`src/rtl/prbs_gen.sv`:
```
// Parametrised Fibonacci LFSR pattern generator with valid/ready output,
// STEP bits of advance per accepted word, zero-safe reload and a wrap pulse
// when the sequence returns to the state captured at the last reset/load.
`timescale 1ns/1ps

module prbs_gen #(
  parameter int unsigned      WIDTH = 16,
  parameter logic [WIDTH-1:0] TAPS  = 16'hB400,
  parameter logic [WIDTH-1:0] SEED  = 16'h00FF,
  parameter int unsigned      STEP  = 1
) (
  input  logic             clk,
  input  logic             rst,
  input  logic             en,
  input  logic             load,
  input  logic [WIDTH-1:0] load_data,
  input  logic             out_ready,
  output logic             out_valid,
  output logic [WIDTH-1:0] q,
  output logic             wrap,
  output logic             zero_fix
);

  // Reject configurations that could lock up in the all-zero state or
  // that fall outside the supported widths.
  if (WIDTH < 2 || WIDTH > 32) begin : g_bad_width
    $error("prbs_gen: WIDTH must be in 2..32");
  end
  if (STEP < 1 || STEP > WIDTH) begin : g_bad_step
    $error("prbs_gen: STEP must be in 1..WIDTH");
  end
  if (SEED == '0) begin : g_bad_seed
    $error("prbs_gen: SEED must be nonzero");
  end
  if (TAPS == '0) begin : g_bad_taps
    $error("prbs_gen: TAPS must be nonzero");
  end

  logic [WIDTH-1:0] state_q, state_d;
  logic [WIDTH-1:0] start_q, start_d;
  logic             wrap_q, wrap_d;
  logic             zero_fix_q, zero_fix_d;
  logic [WIDTH-1:0] adv_state;
  logic [WIDTH-1:0] load_val;
  logic             load_zero;
  logic             accept;

  // One Fibonacci shift: parity of tapped bits enters at bit 0.
  function automatic logic [WIDTH-1:0] lfsr_step(input logic [WIDTH-1:0] s);
    return {s[WIDTH-2:0], ^(s & TAPS)};
  endfunction

  // STEP single shifts unrolled into one combinational advance.
  always_comb begin
    adv_state = state_q;
    for (int i = 0; i < int'(STEP); i++) begin
      adv_state = lfsr_step(adv_state);
    end
  end

  assign load_zero = (load_data == '0);
  assign load_val  = load_zero ? SEED : load_data;
  assign out_valid = en & ~load;
  assign accept    = en & out_ready;

  // Next-state selection: load beats advance, advance beats hold.
  always_comb begin
    // NOTE: every output of this block gets a default first so no path
    // leaves a variable unassigned, which would infer a latch.
    state_d    = state_q;
    start_d    = start_q;
    wrap_d     = 1'b0;
    zero_fix_d = 1'b0;
    if (load) begin
      state_d    = load_val;
      start_d    = load_val;
      zero_fix_d = load_zero;
    end else if (accept) begin
      state_d = adv_state;
      wrap_d  = (adv_state == start_q);
    end
  end

  // State, start reference and pulse registers with async active-low reset.
  always_ff @(posedge clk or negedge rst) begin
    // NOTE: non-blocking assignments here so all registers update together
    // from pre-edge values, independent of statement order.
    if (!rst) begin
      state_q    <= SEED;
      start_q    <= SEED;
      wrap_q     <= 1'b0;
      zero_fix_q <= 1'b0;
    end else begin
      state_q    <= state_d;
      start_q    <= start_d;
      wrap_q     <= wrap_d;
      zero_fix_q <= zero_fix_d;
    end
  end

  assign q        = state_q;
  assign wrap     = wrap_q;
  assign zero_fix = zero_fix_q;

endmodule

```
`config.mk`:
```
export PLATFORM = ihp-sg13g2
export DESIGN_NAME = prbs_gen
export DESIGN_NICKNAME = d
export VERILOG_FILES = /design/src/rtl/prbs_gen.sv
export SDC_FILE = /design/constraint.sdc
export NUM_CORES = 1
export LEC_CHECK = 0
export ABC_AREA = 1
export BUFFER_PORTS_ARGS = -buffer_cell sg13g2_buf_4
export CORE_UTILIZATION = 50
export DETAILED_ROUTE_END_ITERATION = 8
export PLACE_DENSITY = 0.84
export SYNTH_ARGS = -nofsm -noshare
export SYNTH_HDL_FRONTEND = slang
export SYNTH_SLANG_ARGS = --single-unit
```
`constraint.sdc`:
```
create_clock -name clk -period 1.1 [get_ports clk]
set_clock_uncertainty 0.1 [all_clocks]
set_input_delay 0.22 -clock clk [delete_from_list [all_inputs] [get_ports clk]]
set_output_delay 0.22 -clock clk [all_outputs]
set_load 0.05 [all_outputs]
```
==> results.py, run 1 <==
metrics = {
    "clock_tree": {
        "cts-root-buf": "buf_4",
        "cts_max_path_buffers": 2,
        "cts_setup_buffers": 0,
        "cts.htree.levels": 3,
        "cts_tree": "done",
        "ctsResizeCount": 0,
        "cts_hold_buf": 0,
        "clock-sinks": 34,
        "clk_pin_slew_worst_paths_ps": 40,
        "clkLatencyLatePin_ps": 220,
        "numCtsBuffers": 9,
    },
    "power": {
        "vdd_drop_max_mv": 3.90,
        "cellLeakagePower_nw": 154,
        "powerDensity_nw_per_um2": 749,
    },
    "timing": {
        "slew_headroom": 0.907,
        "worst_slack_ps": 110,
        "drv_fanout": 0,
        "tightest_slew_ps": 233,
        "holdWs_ps": 79.5,
        "setup_viol": 0,
        "drv_slew": 0,
        "fin_crit_ps": 990,
        "fmax_mhz": 1010,
        "rsz0062_at_grt": "false",
        "tns_ps": 0,
        "hold_viol": 0,
        "period_share": 0.900,
    },
    "synth": {
        "synth_fp_nets": 225,
        "synthDistinctLibCells": 21,
        "synth_most_common_cell": "nand2_1",
        "syn_inst": 204,
        "synth_common_cells": "nand2_1 (61), dfrbpq_1 (34), nor2_1 (19)",
        "netlist_top_cells_area": "dfrbpq_1 (53%), nand2_1 (14%), xnor2_1 (5.1%)",
        "synthFlopType": "dfrbpq_1",
        "synthesis.area_um2": 3160,
        "syn_area_per_cell_um2": 15.5,
        "synth_top_area_cell": "dfrbpq_1",
        "synth_warnings": 1,
        "synth.top_cell.area_share": 0.528,
        "synth-seq-cells": 34,
        "ys_seq_area_frac": 0.528,
    },
    "drt": {
        "firstDrtPassIters": 4,
        "wl_per_cell_um": 22.2,
        "ant_nets": 0,
        "routed_wl_um": 6000,
        "drtIter0Drc": 109,
        "vias": 1443,
        "drc_errors": 0,
        "viasPerCell": 5.34,
    },
    "floorplan": {
        "core_um2": 5950,
        "io_pins": 40,
        "tapCellCount": 0,
        "die_area_um2": 13100,
        "fp-row-count": 20,
        "die_w_um": 114,
        "start_util": 0.530,
        "fp.dieH_um": 114,
    },
    "status": {
        "outcome": "complete, no violations",
    },
    "place": {
        "dp_worst_setup_slack_ps": 8.22,
        "io_buffers": 39,
        "gp_congestion": 0.490,
        "hpwlAfterDp_um": 4860,
    },
    "worst_hold_path": {
        "hold_class": "in -> reg",
        "hold_depth": 3,
        "min_from": "load_data[9]",
        "holdPathEnd": "start_q[9]",
    },
    "setup_path": {
        "r2r_cells": 6,
        "required_ps": 780,
        "cp_max_fo": 4,
        "end_kind": "output port",
        "r2r_start": "q[10]",
        "critPathKind": "reg -> out",
        "worst_setup_path_start_kind": "flip-flop",
        "r2r_setup_slack_ps": 140,
        "r2r-end": "q[0]",
        "crit_arrival_ps": 670,
        "cp-startpoint": "q[8]",
    },
    "global_route": {
        "grt_usage": 0.0689,
        "grt_max_degree": 9,
        "grt_pass1_wl_um": 9700,
        "grt_overflow": 0,
        "grt_pass1_vias": 1538,
        "antenna_found_initial": 0,
    },
    "cells_and_area": {
        "drive_above_1_share": 0.226,
        "final_nets": 287,
        "syn2layout_area_growth_pct": 24.9,
        "diodes": 0,
    },
    "job": {
        "drv_cap": 0,
    },
}
## cell usage in the layout, fill, tap and decap left out
master | netlist | final
nor2b_1 | 1 | 1
buf_1 | 2 | 15
nor2_1 | 19 | 19
nand4_1 | 1 | 1
buf_2 | 1 | 2
or2_2 | 1 | 1
a22oi_1 | 5 | 5
nor2_2 | 3 | 3
nand2_2 | 4 | 4
inv_1 | 17 | 23
xor2_1 | 9 | 9
nand2_1 | 61 | 61
buf_4 | 0 | 48
or2_1 | 4 | 4
dfrbpq_1 | 34 | 34
nand2b_1 | 2 | 2
o21ai_1 | 10 | 10
xnor2_1 | 11 | 11
a21oi_1 | 4 | 4
inv_2 | 3 | 3
nand3_1 | 10 | 10
## sequential cells by signal, summed over array words and instances (netlist names)
name      count
q            16
start_q      16
wrap          1
zero_fix      1
## how the worst max path moves through the flow
stage,slack (ps),depth (start not counted),end
after floorplan,4,3,out_valid
after global placement,20,9,q[1]
after detailed placement,8,9,q[1]
after CTS,90,1,q[10]
after global routing,50,5,wrap
final,110,2,q[8]
## metrics by stage
stage | instances | utilization | power, mW | area (um2)
3_3_place_gp | 255 | 0.635 | 2.35 | 3780
5_1_grt | 270 | 0.662 | 3.07 | 3940
3_5_place_dp | 255 | 0.635 | 2.36 | 3780
2_1_floorplan | 204 | - | 2.15 | 3160
6_report | 270 | 0.662 | 2.95 | 3940
4_1_cts | 270 | 0.662 | 2.96 | 3940
## critical path: stages (launching register included)
cell and delay (ps):
dfrbpq_1 240, buf_1 100, buf_4 120
## final cells by class
class / instances / area, um2
Timing Repair Buffer: 56 / 693
Clock inverter: 6 / 32.7
Fill cell: 292 / 2010
Clock buffer: 9 / 131
Inverter: 20 / 114
Multi-Input combinational cell: 145 / 1300
Sequential cell: 34 / 1670
## power by group
part / internal [mW] / switching, mW / total [mW]
clock network: 0.316 / 0.292 / 0.608
registers: 1.78 / 0.0747 / 1.86
logic: 0.209 / 0.278 / 0.487
## cells by family after synthesis
group / synth area share
AO/OA/AOI/OAI: 0.0574
flip-flops: 0.528
XOR/XNOR: 0.0920
AND/OR/NAND/NOR: 0.264
buffers and inverters: 0.0587
## layer usage
metal | vias up | global-route usage | wire (um)
Metal2 | 622 | 0.176 | 3270
Metal4 | 2 | 0 | 128
Metal5 | - | 0 | 5
Metal3 | 31 | 0.108 | 2590
Metal1 | 788 | - | -
Power figures use the tool's default switching activity.
==> run 2, diff against run 1 <==
- CELL_PAD_IN_SITES_DETAIL_PLACEMENT: default -> 0
- CELL_PAD_IN_SITES_GLOBAL_PLACEMENT: default -> 1
- CORE_UTILIZATION: 50 -> 42
- PLACE_DENSITY: 0.84 -> 0.89
==> run 2 against run 1 <==
  * Sequential share of layout area is 1.2 points lower
  * Combinational power is 3% higher
  * Flip-flop and latch count stayed put
  * Clock-buffer cell count stayed put
  * Worst hold slack better by 2.8 ps
  * Die area is 13% higher
  * Final area is 3.0% higher
  * Routed wire length is 2.4% higher
  * Critical path depth is 1 lower
  * Register-to-register slack hardly changed
==> results.py, run 2 (synthesis gave the netlist of run 1 again) <==
metrics = {
    "timing": {
        "hold_viol": 0,
        "fin_crit_ps": 996,
        "drv_slew": 0,
        "holdWs_ps": 82.3,
        "slew_headroom": 0.905,
        "tightest_slew_ps": 237,
        "rsz0062_at_grt": "false",
        "period_share": 0.905,
        "fmax_mhz": 1000,
        "setup_viol": 0,
        "drv_fanout": 0,
    },
    "clock_tree": {
        "cts_setup_buffers": 0,
        "clkLatencyLatePin_ps": 220,
        "cts_tree": "done",
        "ctsResizeCount": 0,
        "cts.htree.levels": 3,
        "cts_hold_buf": 0,
        "cts_max_path_buffers": 2,
        "cts-root-buf": "buf_4",
        "numCtsBuffers": 9,
        "clock-sinks": 34,
        "clk_pin_slew_worst_paths_ps": 40,
    },
    "global_route": {
        "grt_pass1_vias": 1618,
        "grt_max_degree": 9,
        "grt_pass1_wl_um": 10100,
        "grt_overflow": 0,
        "grt_usage": 0.0633,
        "antenna_found_initial": 0,
    },
    "floorplan": {
        "die_area_um2": 14800,
        "tapCellCount": 0,
        "core_um2": 7190,
        "fp-row-count": 22,
        "fp.dieH_um": 122,
        "start_util": 0.439,
        "die_w_um": 122,
        "io_pins": 40,
    },
    "cells_and_area": {
        "diodes": 0,
        "layout_commonest_cell": "nand2_1",
        "fin_util": 0.565,
        "drive_above_1_share": 0.238,
        "layout_common_cells": "nand2_1 (61), buf_4 (48), dfrbpq_1 (34), inv_1 (23), nor2_1 (19)",
        "syn2layout_area_growth_pct": 28.6,
        "final_nets": 294,
    },
    "setup_path": {
        "crit_arrival_ps": 680,
        "critPathMaxStageDelay_ps": 270,
        "critical-path-top-delay-family": "flip-flops",
        "cp_max_fo": 6,
        "cpMaxStageDelayCell": "dfrbpq_1",
        "path_buf_inv": 1,
        "end_kind": "output port",
        "r2r_cells": 5,
        "critPathKind": "reg -> out",
        "crit_path_cell_trace": "buf_4",
        "required_ps": 780,
        "worst_setup_path_start_kind": "flip-flop",
        "crit_cells": 1,
    },
    "job": {
        "drv_cap": 0,
    },
    "drt": {
        "drtIter0Drc": 75,
        "vias": 1472,
        "viasPerCell": 5.31,
        "firstDrtPassIters": 4,
        "wl_per_cell_um": 22.2,
        "drc_errors": 0,
        "routed_wl_um": 6140,
        "ant_nets": 0,
    },
    "place": {
        "io_buffers": 39,
        "gp_congestion": 0.533,
        "hpwlAfterDp_um": 4900,
    },
    "worst_hold_path": {
        "hold_class": "in -> reg",
        "hold_depth": 3,
    },
    "power": {
        "cellLeakagePower_nw": 221,
        "powerDensity_nw_per_um2": 733,
        "vdd_drop_max_mv": 5.73,
    },
    "status": {
        "outcome": "complete, no violations",
    },
}
## run 2: metal layers
layer   global-route usage  up-vias  wire, um
Metal2               0.154      647      3220
Metal1                   -      804         -
Metal5                   0        -         8
Metal4                   0        2        81
Metal3               0.105       19      2840
## run 2: stage by stage
step           worst slack [ps]  instance area, um2  cells  power, mW  TNS [ps]
4_1_cts                    88.4                4060    277       3.00         0
3_5_place_dp              -22.7                3900    262       2.38      -124
3_3_place_gp              -14.2                3900    262       2.37     -70.9
5_1_grt                    2.33                4060    277       3.11         0
2_1_floorplan              4.26                3160    204       2.15         0
6_report                    104                4060    277       2.98         0
## run 2: final timing paths
path,start,slack (ps),to
worst max-delay path,q[13],100,q[13]
worst min-delay path,load_data[8],80,start_q[8]
worst max register to register,q[13],150,wrap
worst min register to register,start_q[12],200,start_q[12]
max in group asynchronous,rst,490,q[15]
min in group asynchronous,rst,110,q[2]
## run 2: layout make-up
type,instances,area [um2]
flip-flops and latches,34,1670
multi-input cells,145,1300
clock inverters,6,32.7
fillers,408,3130
clock buffers,9,131
repair buffers,63,811
inverters,20,114
## run 2: report_power, final
| group | switching [mW] | internal (mW) | total [mW] |
|---|---|---|---|
| clock network | 0.306 | 0.316 | 0.621 |
| registers | 0.0739 | 1.78 | 1.85 |
| logic | 0.279 | 0.222 | 0.501 |
| total | 0.658 | 2.32 | 2.98 |
==> run 3, diff against run 2 <==
- GPL_TIMING_DRIVEN: default -> 0
- REMOVE_ABC_BUFFERS: default -> 1
==> run 3 against run 2 <==
  * Maximum frequency fell by 6.9%
  * Critical path depth increased by 11
  * Sequential power is essentially flat
  * Critical endpoint is now wrap
==> results.py, run 3 (synthesis gave the netlist of run 1 again) <==
metrics = {
    "timing": {
        "drv_slew": 0,
        "worst_slack_ps": 30.6,
        "slew_headroom": 0.907,
        "fmax_mhz": 935,
        "holdWs_ps": 69.1,
        "fin_crit_ps": 1070,
        "setup_viol": 0,
        "hold_viol": 0,
        "tightest_slew_ps": 234,
        "period_share": 0.972,
        "drv_fanout": 0,
    },
    "global_route": {
        "antenna_found_initial": 0,
        "grt_pass1_vias": 1564,
        "grt_max_degree": 9,
        "grt_overflow": 0,
        "grt_usage": 0.0634,
        "grt_pass1_wl_um": 9860,
    },
    "place": {
        "gp_congestion": 0.507,
        "hpwlAfterDp_um": 4930,
        "dp_worst_setup_slack_ps": -843,
        "place_area_um2": 3760,
        "io_buffers": 39,
    },
    "setup_path": {
        "r2r_start": "q[12]",
        "endpoint": "wrap",
        "cpMostUsedCell": "buf_8",
        "worst_setup_path_start_kind": "primary input",
        "end_kind": "flip-flop",
        "critPathMaxStageDelay_ps": 100,
        "crit_arrival_ps": 1070,
        "r2r-end": "wrap",
        "r2r_setup_slack_ps": 120,
        "crit_path_cell_trace": "buf_4 > buf_4 > buf_8 > inv_2 > buf_8 > nand2_2 > inv_4 > buf_8 > nand3_1 > nor2_2 > nand2_2 > nor2_2",
        "required_ps": 1110,
        "r2r_cells": 5,
        "cp_max_fo": 8,
        "critPathKind": "in -> reg",
        "cpMaxStageDelayCell": "nand3_1",
        "cp-startpoint": "load",
    },
    "cells_and_area": {
        "layout_commonest_cell": "nand2_1",
        "layout_common_cells": "nand2_1 (60), buf_4 (50), dfrbpq_1 (34), inv_1 (23), nor2_1 (17)",
        "fillers": 409,
        "seq_area_um2": 1670,
        "final_nets": 285,
        "drive_above_1_share": 0.254,
        "syn2layout_area_growth_pct": 26.9,
        "multi_input_area_um2": 1320,
        "design_area_um2": 4000,
        "diodes": 0,
    },
    "status": {
        "outcome": "complete, no violations",
    },
    "drt": {
        "wl_per_cell_um": 23.3,
        "drtIter0Drc": 64,
        "vias": 1449,
        "viasPerCell": 5.41,
        "drc_errors": 0,
        "ant_nets": 0,
        "routed_wl_um": 6240,
        "firstDrtPassIters": 4,
    },
    "clock_tree": {
        "clock-sinks": 34,
        "clk_pin_slew_worst_paths_ps": 40,
        "cts_max_path_buffers": 2,
        "cts-root-buf": "buf_4",
        "clkLatencyLatePin_ps": 230,
        "cts.htree.levels": 3,
        "cts_tree": "done",
        "numCtsBuffers": 9,
        "cts_hold_buf": 0,
    },
    "worst_hold_path": {
        "hold_class": "in -> reg",
    },
    "power": {
        "total_power_mw": 2.97,
        "p_sw_mw": 0.652,
        "powerDensity_nw_per_um2": 741,
        "vdd_drop_max_mv": 4.75,
        "seq_power_share": 0.625,
        "combPwrFrac": 0.167,
        "p_int_mw": 2.31,
        "p_sw_frac": 0.220,
        "p_clk_frac": 0.208,
        "cellLeakagePower_nw": 222,
    },
    "floorplan": {
        "fp-row-count": 22,
        "die_area_um2": 14800,
        "fp.dieH_um": 122,
        "die_w_um": 122,
        "core_um2": 7190,
        "start_util": 0.439,
        "tapCellCount": 0,
        "io_pins": 40,
    },
    "job": {
        "drv_cap": 0,
    },
}
-- run 3: worst min path at each step --
stage                  start     endpoint  slack [ps]  cells past startpoint
6_report       load_data[14]  start_q[14]          70                      3
5_1_grt        load_data[14]  start_q[14]          50                      3
4_1_cts        load_data[14]  start_q[14]          60                      3
3_5_place_dp      start_q[8]   start_q[8]         190                      2
3_3_place_gp     start_q[11]  start_q[11]         190                      2
2_1_floorplan    start_q[10]  start_q[10]         180                      2
-- run 3: cell type report --
| type | instances | area share |
|---|---|---|
| clock inverter | 6 | 0.00816 |
| inverter | 20 | 0.0295 |
| sequential | 34 | 0.416 |
| multi-input combinational | 145 | 0.329 |
| clock buffer | 9 | 0.0326 |
| timing repair buffer | 54 | 0.185 |
-- run 3: power groups by stage --
stage	Clock, mW	Combinational (mW)	Sequential (mW)
floorplan	0	0.236	1.90
global placement	0	0.468	1.87
detailed placement	0	0.486	1.87
CTS	0.627	0.503	1.85
global route	0.696	0.544	1.86
finish	0.616	0.496	1.85
-- run 3: routing by layer --
layer | track usage | up-vias | wire length [um]
Metal1 | - | 787 | -
Metal2 | 0.149 | 638 | 3130
Metal3 | 0.109 | 24 | 2990
Metal4 | 0 | 0 | 123
Metal5 | 0 | - | 0
-- run 3: repair_timing --
| item | CTS | global route |
|---|---|---|
| endpoints found under the setup margin | 16 | 3 |
| pin swaps | 2 | 1 |
| setup buffers | 1 | 0 |
| endpoints found under the hold margin | 0 | 0 |
| resized for setup | 15 | 3 |
-- run 3: critical path, delay by kind of cell --
| kind | cells | cell delay [ps] |
|---|---|---|
| and+or+nand+nor | 5 | 360 |
| buffers and inverters | 7 | 500 |
-- run 3: per-stage QoR --
| step | utilization | cells | TNS (ps) |
|---|---|---|---|
| global route | 0.557 | 268 | -4.60 |
| finish | 0.557 | 268 | 0 |
| global placement | 0.508 | 238 | -393 |
| detailed placement | 0.523 | 253 | -12630 |
| floorplan | - | 199 | 0 |
| CTS | 0.555 | 268 | 0 |
